[src/rtl/hamming_pkg.sv]
// Shared definitions for the extended Hamming(16,11) SECDED link: sizes,
// parity positions, data-to-position map and the reference encode function.
package hamming_pkg;

  localparam int unsigned CODE_W  = 16;
  localparam int unsigned DATA_W  = 11;
  localparam int unsigned CNT_W   = 4;
  localparam int unsigned NUM_PAR = 4;

  localparam int unsigned P0_POS = 0;
  localparam int unsigned P1_POS = 1;
  localparam int unsigned P2_POS = 2;
  localparam int unsigned P4_POS = 4;
  localparam int unsigned P8_POS = 8;

  // din[i] lands at codeword position DATA_POS[i]
  localparam int unsigned DATA_POS [DATA_W] = '{3, 5, 6, 7, 9, 10, 11, 12, 13, 14, 15};

  typedef logic [CODE_W-1:0] codeword_t;
  typedef logic [DATA_W-1:0] data_t;
  typedef logic [CNT_W-1:0]  pos_t;

  typedef struct packed {
    logic  inj_en;
    pos_t  inj_pos;
    data_t data;
  } tx_req_t;

  typedef enum logic {
    ST_IDLE,
    ST_SHIFT
  } state_e;

  // Position 0 carries overall parity so the full word has even weight.
  function automatic codeword_t hamming_encode(input data_t d);
    codeword_t cw;
    logic      p;
    cw = '0;
    for (int unsigned i = 0; i < DATA_W; i++) begin
      cw[CNT_W'(DATA_POS[i])] = d[i];
    end
    for (int unsigned k = 0; k < NUM_PAR; k++) begin
      p = 1'b0;
      for (int unsigned j = 1; j < CODE_W; j++) begin
        if ((((j >> k) & 32'd1) != 32'd0) && (j != (32'd1 << k))) begin
          p = p ^ cw[CNT_W'(j)];
        end
      end
      cw[CNT_W'(32'd1 << k)] = p;
    end
    cw[CNT_W'(P0_POS)] = ^cw[CODE_W-1:1];
    return cw;
  endfunction

endpackage

[src/rtl/hamming_parity_gen.sv]
// Combinational encode of an 11-bit data word into the 16-bit SECDED codeword.
module hamming_parity_gen
  import hamming_pkg::*;
(
  input  data_t     din,
  output codeword_t codeword_c
);

  assign codeword_c = hamming_encode(din);

endmodule

[src/rtl/hamming_encoder_tx.sv]
// Serial Hamming(16,11) SECDED transmitter: accepts a word via valid/ready,
// optionally flips one codeword bit, and shifts the codeword out LSB first.
module hamming_encoder_tx
  import hamming_pkg::*;
#(
  parameter logic IDLE_LEVEL = 1'b0
) (
  input  logic              clk,
  input  logic              rst_n,
  input  logic [DATA_W-1:0] din,
  input  logic              load,
  output logic              ready,
  input  logic              inj_en,
  input  logic [CNT_W-1:0]  inj_pos,
  output logic              dataout,
  output logic              dvalid,
  output logic              sof
);

  state_e    state_q, state_d;
  pos_t      count_q, count_d;
  codeword_t shreg_q, shreg_d;
  logic      dataout_q, dataout_d;
  logic      dvalid_q, dvalid_d;
  logic      sof_q, sof_d;

  tx_req_t   req_c;
  codeword_t enc_c;
  codeword_t load_cw_c;
  logic      last_c;
  logic      accept_c;

  assign req_c = '{inj_en: inj_en, inj_pos: inj_pos, data: din};

  hamming_parity_gen u_parity_gen (
    .din        (req_c.data),
    .codeword_c (enc_c)
  );

  // Injection sits after parity generation so the decoder sees a true error.
  assign load_cw_c = enc_c ^ (CODE_W'(req_c.inj_en) << req_c.inj_pos);

  assign last_c   = (count_q == CNT_W'(CODE_W - 1));
  assign ready    = (state_q == ST_IDLE) || last_c;
  assign accept_c = load && ready;

  always_ff @(posedge clk or negedge rst_n) begin
    if (!rst_n) begin
      state_q   <= ST_IDLE;
      count_q   <= '0;
      shreg_q   <= '0;
      dataout_q <= IDLE_LEVEL;
      dvalid_q  <= 1'b0;
      sof_q     <= 1'b0;
    end else begin
      state_q   <= state_d;
      count_q   <= count_d;
      shreg_q   <= shreg_d;
      dataout_q <= dataout_d;
      dvalid_q  <= dvalid_d;
      sof_q     <= sof_d;
    end
  end

  // count_q always names the codeword position currently on dataout.
  always_comb begin
    state_d   = state_q;
    count_d   = count_q;
    shreg_d   = shreg_q;
    dataout_d = IDLE_LEVEL;
    dvalid_d  = 1'b0;
    sof_d     = 1'b0;

    case (state_q)
      ST_IDLE: begin
        if (accept_c) begin
          state_d   = ST_SHIFT;
          count_d   = '0;
          shreg_d   = load_cw_c;
          dataout_d = load_cw_c[0];
          dvalid_d  = 1'b1;
          sof_d     = 1'b1;
        end
      end
      ST_SHIFT: begin
        if (!last_c) begin
          count_d   = count_q + CNT_W'(1);
          shreg_d   = shreg_q >> 1;
          dataout_d = shreg_q[1];
          dvalid_d  = 1'b1;
        end else if (accept_c) begin
          count_d   = '0;
          shreg_d   = load_cw_c;
          dataout_d = load_cw_c[0];
          dvalid_d  = 1'b1;
          sof_d     = 1'b1;
        end else begin
          state_d = ST_IDLE;
          count_d = '0;
          shreg_d = '0;
        end
      end
      default: begin
        state_d = ST_IDLE;
        count_d = '0;
        shreg_d = '0;
      end
    endcase
  end

  assign dataout = dataout_q;
  assign dvalid  = dvalid_q;
  assign sof     = sof_q;

endmodule
[config.mk]
export PLATFORM = ihp-sg13g2
export DESIGN_NAME = hamming_encoder_tx
export DESIGN_NICKNAME = d
export VERILOG_FILES = /design/src/rtl/hamming_pkg.sv /design/src/rtl/hamming_parity_gen.sv /design/src/rtl/hamming_encoder_tx.sv
export SDC_FILE = /design/constraint.sdc
export NUM_CORES = 1
export LEC_CHECK = 0
export BUFFER_PORTS_ARGS = -buffer_cell sg13g2_buf_2
export CAP_MARGIN = 20
export CELL_PAD_IN_SITES_DETAIL_PLACEMENT = 1
export CELL_PAD_IN_SITES_GLOBAL_PLACEMENT = 2
export CORE_ASPECT_RATIO = 0.8
export CORE_MARGIN = 22
export CORE_UTILIZATION = 40
export CTS_BUF_LIST = sg13g2_buf_16
export DETAILED_ROUTE_END_ITERATION = 10
export HOLD_SLACK_MARGIN = 0.06
export PLACE_DENSITY = 0.95
export SLEW_MARGIN = 15
export SYNTH_ARGS = -nofsm -noshare
export SYNTH_HDL_FRONTEND = slang
export SYNTH_SLANG_ARGS = --single-unit
export TNS_END_PERCENT = 5
[constraint.sdc]
create_clock -name clk -period 3.1 [get_ports clk]
set_input_delay 0.93 -clock clk [delete_from_list [all_inputs] [get_ports clk]]
set_output_delay 0.93 -clock clk [all_outputs]
set_load 0.01 [all_outputs]
==> parameters.txt, run 1 <==
Parameter                              Value

GRT
  Via count of the first global-routing pass ... about 1,300
  Maximum number of pins on one net before global-route repair ... 9
  Number of antenna violations at the first check in global routing ... 0
  First-pass GRT wire length ... about 8200 µm
  All-layer global routing usage ... under 10%
  Global route overflow ... 0

Placed design
  Worst slack at placement ... 1.24 ns
  Count of input and output buffers ... 22
  Hpwl dp ... between 4000 and 5000 µm
  Global placer's final weighted congestion ... ~0.50

Synthesis
  Average cell area after synthesis ... 16.4 µm²
  Netlist area before placement ... 2480 µm²
  Sequential fraction of the synthesis area ... about 43%
  Number of synthesized register bits ... 22
  Gate count of the mapped netlist ... 151
  Number of warning messages in the yosys log ... 1
  Distinct cell type count after synthesis ... 22
  Net count of the mapped netlist ... 170
  Largest cells by area after synthesis ... dfrbpq_1 (43%), xnor2_1 (13%), xor2_1 (9.4%)
  Leading area contributor after synthesis ... dfrbpq_1
  Top cell type's share of synthesized area ... a little over two fifths

Worst setup path
  Cells traversed along the worst timing path ... nand4_1 > and2_1 > inv_1 > buf_2
  Worst reg-to-reg setup slack ... 1.87 ns
  Worst Path Max Fanout ... 6
  Crit path arrival time ... 0.83 ns
  Worst r2r dst ... shreg_q[11]$_DFFE_PN0P_
  Slowest-stage cell, CP ... dfrbpq_1
  Crit start category ... register
  Crit. End Element ... primary output
  Reg2reg path depth ... 6
  Crit Path Class ... register to primary output
  Delay of the slowest critical-path stage ... 0.24 ns
  Data required, critical path ... between 2 and 2.5 ns
  Worst reg2reg path startpoint ... count_q[0]$_DFFE_PN0P_

Die
  Die outline height ... 114 µm
  Number of core rows ... 18
  Io pins ... 23
  Die footprint ... 15,100 µm²
  Die span in x ... ~130 µm
  Tapcells ... 0
  Starting Density ... 41.5%
  Core box area ... around 6000 µm²

STA
  Final critical-path share of the clock period ... between 50% and 60%
  Worst Tran Pin Value ... between 0.2 and 0.25 ns
  Tightest slew margin relative to the limit ... 91.1%
  Final hold vios ... 0
  Fin. max-slew vios ... 0
  Maximum frequency from static timing analysis ... 0.569 GHz
  Unrepaired setup endpoints after global routing ... no
  Setup slack after layout ... 1.34 ns
  Final total negative setup slack ... 0 ns
  Max-fanout violation count ... 0
  Worst setup skew after layout ... 0.00257 ns
  Period minus WS final ... about 1.8 ns
  Setup violators final ... 0

Clock network
  H-tree depth reported by CTS ... 2
  Number of setup buffers added after CTS ... 0
  Resize count post-CTS ... 0
  Latest clock arrival within the worst-skew pair ... roughly 0.13 ns
  CTS root buffer ... buf_16
  Number of buffers created by CTS ... 5
  Number of buffers inserted for hold repair after clock tree synthesis ... 0
  Number of buffers between clock root and the deepest sink ... 2
  Clock tree from TritonCTS ... built
  Clock sinks ... 22
  Clock transition at the registers of the reported paths ... 0.02 ns

Min path
  Type of the tightest min-delay check ... register to register
  Hold path startpoint ... shreg_q[10]$_DFFE_PN0P_
  Worst Hold Path Cells ... 2
  Worst hold path endpoint ... shreg_q[10]$_DFFE_PN0P_

Power
  Static power due to leakage ... approximately 190 nW
  Power Dens Cells ... 396 nW/µm²
  Maximum vdd drop ... 1.81 mV

Finish
  Sequential standard cell area ... 1080 µm²
  Number of filler cells placed in the layout ... between 400 and 500
  Share of cells above drive strength 1 ... 16.3%
  Multi-input logic area ... 1270 µm²
  Post-synthesis to final-layout area growth ... 18.2%
  Diode count ... 0
  Post-layout nets ... 203

Job
  Max-capacitance violation count ... 0

Routing
  Routed wirelength normalized by instance count ... 26.7 µm
  Wirelength, routed ... 4910 µm
  Via count ... between 1,000 and 1,500
  Antenna Violating Nets Remaining ... 0
  Final routed DRC violation total ... 0
  Iteration-0 DRC count of the detailed router ... 52
  Via density ... 6.07
  DR pass1 iterations ... 4

Outcome
  Outcome ... complete, no violations
[flip-flops by register name, indices dropped and copies added, names as in the netlist]
| signal | flops |
|---|---|
| shreg_q | 15 |
| dvalid | 1 |
| dataout | 1 |
| count_q | 4 |
| sof | 1 |
[synth_stat cells (all sizes together)]
cell,number
buf,5
a221oi,10
nand3,5
and2,1
nand2b,3
nand3b,2
inv,15
nor3,6
nand2,6
nand4,1
xor2,16
a22oi,5
nor4,1
nor2,10
o21ai,10
dfrbpq,22
xnor2,23
a21oi,10
[critical path, delay by kind of cell (launching register included)]
kind	cells	cell delay [ns]
AND/OR/NAND/NOR	2	0.29
flip-flops	1	0.24
buffers and inverters	2	0.17
[final cells by class]
class	count	area share (%)
clock buffer	5	7.74
clock inverter	2	0.372
inverter	15	2.79
multi-input combinational	109	43.2
sequential	22	36.8
timing repair buffer	31	9.05
[cells in the final DEF (no fill, tap or decap), drive strengths merged, types with 3 or more instances in the layout]
master  Yosys  final
a21oi      10     10
a221oi     10     10
a22oi       5      5
buf         5     36
dfrbpq     22     22
inv        15     17
nand2       6      6
nand2b      3      3
nand3       5      5
nor2       10     10
nor3        6      6
o21ai      10     10
xnor2      23     23
xor2       16     16
[how the worst max path moves through the flow]
stage	end	from	slack, ns	depth (start not counted)
floorplan	dataout$_DFF_PN0_	inj_pos[0]	1.45	6
global placement	shreg_q[3]$_DFFE_PN0P_	load	1.28	6
detailed placement	shreg_q[4]$_DFFE_PN0P_	load	1.24	6
CTS	ready	count_q[0]$_DFFE_PN0P_	1.32	4
global route	ready	count_q[0]$_DFFE_PN0P_	1.27	4
finish	ready	count_q[0]$_DFFE_PN0P_	1.34	4
[power breakdown]
part / internal [mW] / switching, mW
Combinational: 0.115 / 0.137
Sequential: 0.539 / 0.0465
Clock: 0.236 / 0.0875
Total: 0.890 / 0.271
[cells by family (layout without fill, tap and decap cells)]
kind of cell	count (synthesis)	after routing	synth area share (%)
AO/OA/AOI/OAI	35	35	15.4
XOR/XNOR	39	39	22.8
buffers and inverters	20	53	5.42
flip-flops	22	22	43.5
AND/OR/NAND/NOR	35	35	12.9
[metal layers]
metal / wire, µm / part of all wire [%] / global-route usage [%]
Metal2: 2830 / 58 / 13.5
Metal5: 0 / 0 / 0
Metal4: 38 / 0.77 / 0
Metal3: 2040 / 42 / 7.24
[stage by stage]
stage	power, mW	instance area (µm²)	instances	util [%]	hold slack [ns]
2_1_floorplan	0.761	2480	151	-	0.263
6_report	1.16	2930	184	49.0	0.285
5_1_grt	1.23	2930	184	49.0	0.299
3_3_place_gp	0.824	2690	177	45.0	0.280
3_5_place_dp	0.843	2690	177	45.0	0.281
4_1_cts	1.17	2930	184	49.0	0.288
No activity file was read; power rests on OpenSTA's default activity.
==> inputs of run 2 (changes only) <==
Settings changed: CORE_UTILIZATION 40 to 34, PLACE_DENSITY 0.95 to 0.89.
Clock period 3.1 ns to 1.6 ns, I/O delays scaled along.
==> run 2 against run 1 <==
  * Sequential share of layout area shrank 0.18 points
  * Final cell count grew 1.1%
  * First-iteration DRC count grew 3.8%
  * Total power grew 94%
  * Clock-buffer cell count is the same
  * Die area grew 11%
  * Highest routed layer unchanged
==> parameters.txt, run 2 (same netlist as run 1, synthesis figures left out) <==
Parameter                              Value

GRT
  Number of antenna violations at the first check in global routing ... 0 (unchanged)
  Metal3 layer usage reported by global route ... 7.57% (was 7.24%)
  All-layer global routing usage ... 4.32% (was 4.95%)
  Global route overflow ... 0 (unchanged)
  Maximum number of pins on one net before global-route repair ... 9 (unchanged)
  Via count of the first global-routing pass ... 1,302 (was 1,259)
  Metal2 GRT Util ... 10.0% (was 13.5%)
  First-pass GRT wire length ... 7870 µm (was 8160 µm)
  Layer with the highest usage after global routing ... Metal2 (unchanged)
  Global-route Metal4 utilization ... 0% (unchanged)

Clock network
  Clock transition at the registers of the reported paths ... 0.02 ns (about the same)
  Clock tree from TritonCTS ... built (unchanged)
  Clock sinks ... 22 (unchanged)
  Number of buffers between clock root and the deepest sink ... 2 (unchanged)
  Resize count post-CTS ... 0 (unchanged)
  Number of buffers created by CTS ... 5 (unchanged)
  Latest clock arrival within the worst-skew pair ... 0.13 ns (about the same)
  H-tree depth reported by CTS ... 2 (unchanged)
  Number of buffers inserted for hold repair after clock tree synthesis ... 0 (unchanged)
  CTS root buffer ... buf_16 (unchanged)
  Number of setup buffers added after CTS ... 0 (unchanged)

Placed design
  Worst slack at placement ... 0.219 ns (was 1.24 ns)
  Global placer's final weighted congestion ... 0.545 (was 0.501)
  Count of input and output buffers ... 22 (unchanged)
  Hpwl dp ... 3910 µm (was 4050 µm)
  Placed cell count ... 179 (was 177)
  Area post-placement ... 2710 µm² (was 2690 µm²)

Min path
  Worst Hold Path Cells ... 2 (unchanged)
  Hold path startpoint ... shreg_q[14]$_DFFE_PN0P_ (was shreg_q[10]$_DFFE_PN0P_)
  Type of the tightest min-delay check ... register to register (unchanged)
  Worst hold path endpoint ... shreg_q[14]$_DFFE_PN0P_ (was shreg_q[10]$_DFFE_PN0P_)

STA
  Period minus WS final ... 1.33 ns
  Worst Tran Pin Value ... 0.289 ns (was 0.222 ns)
  Setup slack after layout ... 0.272 ns (was 1.34 ns)
  Maximum frequency from static timing analysis ... about 0.75 GHz
  Worst setup skew after layout ... 0.00212 ns (was 0.00257 ns)
  Tightest hold margin ... 0.288 ns (was 0.285 ns)
  Unrepaired setup endpoints after global routing ... no (unchanged)
  Max-fanout violation count ... 0 (unchanged)
  Fin. max-slew vios ... 0 (unchanged)
  Final hold vios ... 0 (unchanged)
  Tightest slew margin relative to the limit ... 88.5% (was 91.1%)
  Final total negative setup slack ... 0 ns (unchanged)
  Setup violators final ... 0 (unchanged)
  Final critical-path share of the clock period ... between 80% and 90%

Worst setup path
  Delay of the slowest critical-path stage ... 0.24 ns (about the same)
  Worst reg2reg path startpoint ... count_q[0]$_DFFE_PN0P_ (unchanged)
  Cell class contributing the biggest share of worst-path delay ... simple AND/OR/NAND/NOR gates (unchanged)
  Crit Path Class ... register to primary output (unchanged)
  Reg2reg path depth ... 6 (unchanged)
  Crit. End Element ... primary output (unchanged)
  Worst r2r dst ... shreg_q[6]$_DFFE_PN0P_ (was shreg_q[11]$_DFFE_PN0P_)
  Worst Path Max Fanout ... 6 (unchanged)
  Buffers plus inverters on the worst setup path ... 2 (unchanged)
  Slowest-stage cell, CP ... dfrbpq_1 (unchanged)
  Crit path arrival time ... 0.85 ns (was 0.83 ns)
  Crit start category ... register (unchanged)
  Cells traversed along the worst timing path ... nand4_1 > and2_1 > inv_1 > buf_2 (unchanged)
  Data required, critical path ... 1.12 ns (was 2.17 ns)
  Worst reg-to-reg setup slack ... 0.37 ns (was 1.87 ns)

Finish
  Leading registers by flop count ... shreg_q (15), count_q (4) (unchanged)
  Most common cell after layout, fill and taps aside ... xnor2_1 (unchanged)
  Number of filler cells placed in the layout ... 513 (was 409)
  Core utilization of the finished layout ... 41.0% (was 49.0%)
  Most frequent cells in the layout ... xnor2_1 (23), dfrbpq_1 (22), buf_2 (22), inv_1 (17), xor2_1 (16) (unchanged)
  Share of cells above drive strength 1 ... 16.1% (was 16.3%)
  Post-layout nets ... 205 (was 203)
  Post-Layout Cell Count ... 186 (was 184)
  Diode count ... 0 (unchanged)
  Fin area ... 2940 µm² (was 2930 µm²)
  Register with the most flip-flops ... shreg_q (unchanged)
  Post-synthesis to final-layout area growth ... 18.7% (was 18.2%)
  Flip-flop count of the largest register after layout ... 15 (unchanged)

Routing
  Final routed DRC violation total ... 0 (unchanged)
  Wirelength, routed ... 4860 µm (was 4910 µm)
  Routed wirelength normalized by instance count ... 26.1 µm (was 26.7 µm)
  DR pass1 iterations ... 4 (unchanged)
  Antenna Violating Nets Remaining ... 0 (unchanged)
  Iteration-0 DRC count of the detailed router ... 54 (was 52)
  Via density ... 6.03 (was 6.07)
  Via count ... 1,121 (was 1,116)

Job
  Max-capacitance violation count ... 0 (unchanged)

Die
  Io pins ... 23 (unchanged)
  Starting Density ... 34.5% (was 41.5%)
  Die outline height ... 120 µm (was 114 µm)
  Die span in x ... 139 µm (was 132 µm)
  Number of core rows ... 20 (was 18)
  Tapcells ... 0 (unchanged)
  Die footprint ... 16,800 µm² (was 15,100 µm²)
  Core box area ... 7190 µm² (was 5980 µm²)

Power
  Power Dens Cells ... 764 nW/µm² (was 396 nW/µm²)
  Total power ... 2.25 mW (was 1.16 mW)
  Maximum vdd drop ... 3.91 mV (was 1.81 mV)
  Static power due to leakage ... 265 nW (was 190 nW)

Outcome
  Outcome ... complete, no violations (unchanged)
-- run 2: worst max path at each step --
| stage | from | to | cells past startpoint | slack (ns) |
|---|---|---|---|---|
| after floorplan | inj_pos[0] | dataout$_DFF_PN0_ | 6 | 0.40 |
| after global placement | din[8] | dataout$_DFF_PN0_ | 6 | 0.23 |
| after detailed placement | inj_pos[1] | shreg_q[4]$_DFFE_PN0P_ | 6 | 0.22 |
| after CTS | count_q[0]$_DFFE_PN0P_ | ready | 4 | 0.25 |
| after global routing | count_q[0]$_DFFE_PN0P_ | ready | 4 | 0.17 |
| final | count_q[0]$_DFFE_PN0P_ | ready | 4 | 0.27 |
-- run 2: final cells by class --
cell class | instances | area [µm²] | share of cell area [%]
clock inverters | 2 | 10.9 | 0.370
clock buffers | 5 | 227 | 7.71
flip-flops and latches | 22 | 1080 | 36.6
inverters | 15 | 81.6 | 2.77
repair buffers | 33 | 279 | 9.49
multi-input cells | 109 | 1270 | 43.0
-- run 2: where the power goes --
group          switching [mW]  internal [mW]  total [mW]
sequential             0.0913           1.04        1.14
combinational           0.259          0.226       0.484
clock                   0.171          0.458       0.629
-- run 2: routing by layer --
layer	routed length, µm	part of all wire [%]
Metal2	2400	49
Metal3	2460	51
Metal4	2	0.041
Metal5	0	0
-- run 2: worst reg2reg max path: cells and delay by family (launching register included) --
kind | cells | stage delay, ns
AO/OA/AOI/OAI | 2 | 0.23
AND/OR/NAND/NOR | 2 | 0.31
flip-flops | 1 | 0.24
buffers and inverters | 2 | 0.32
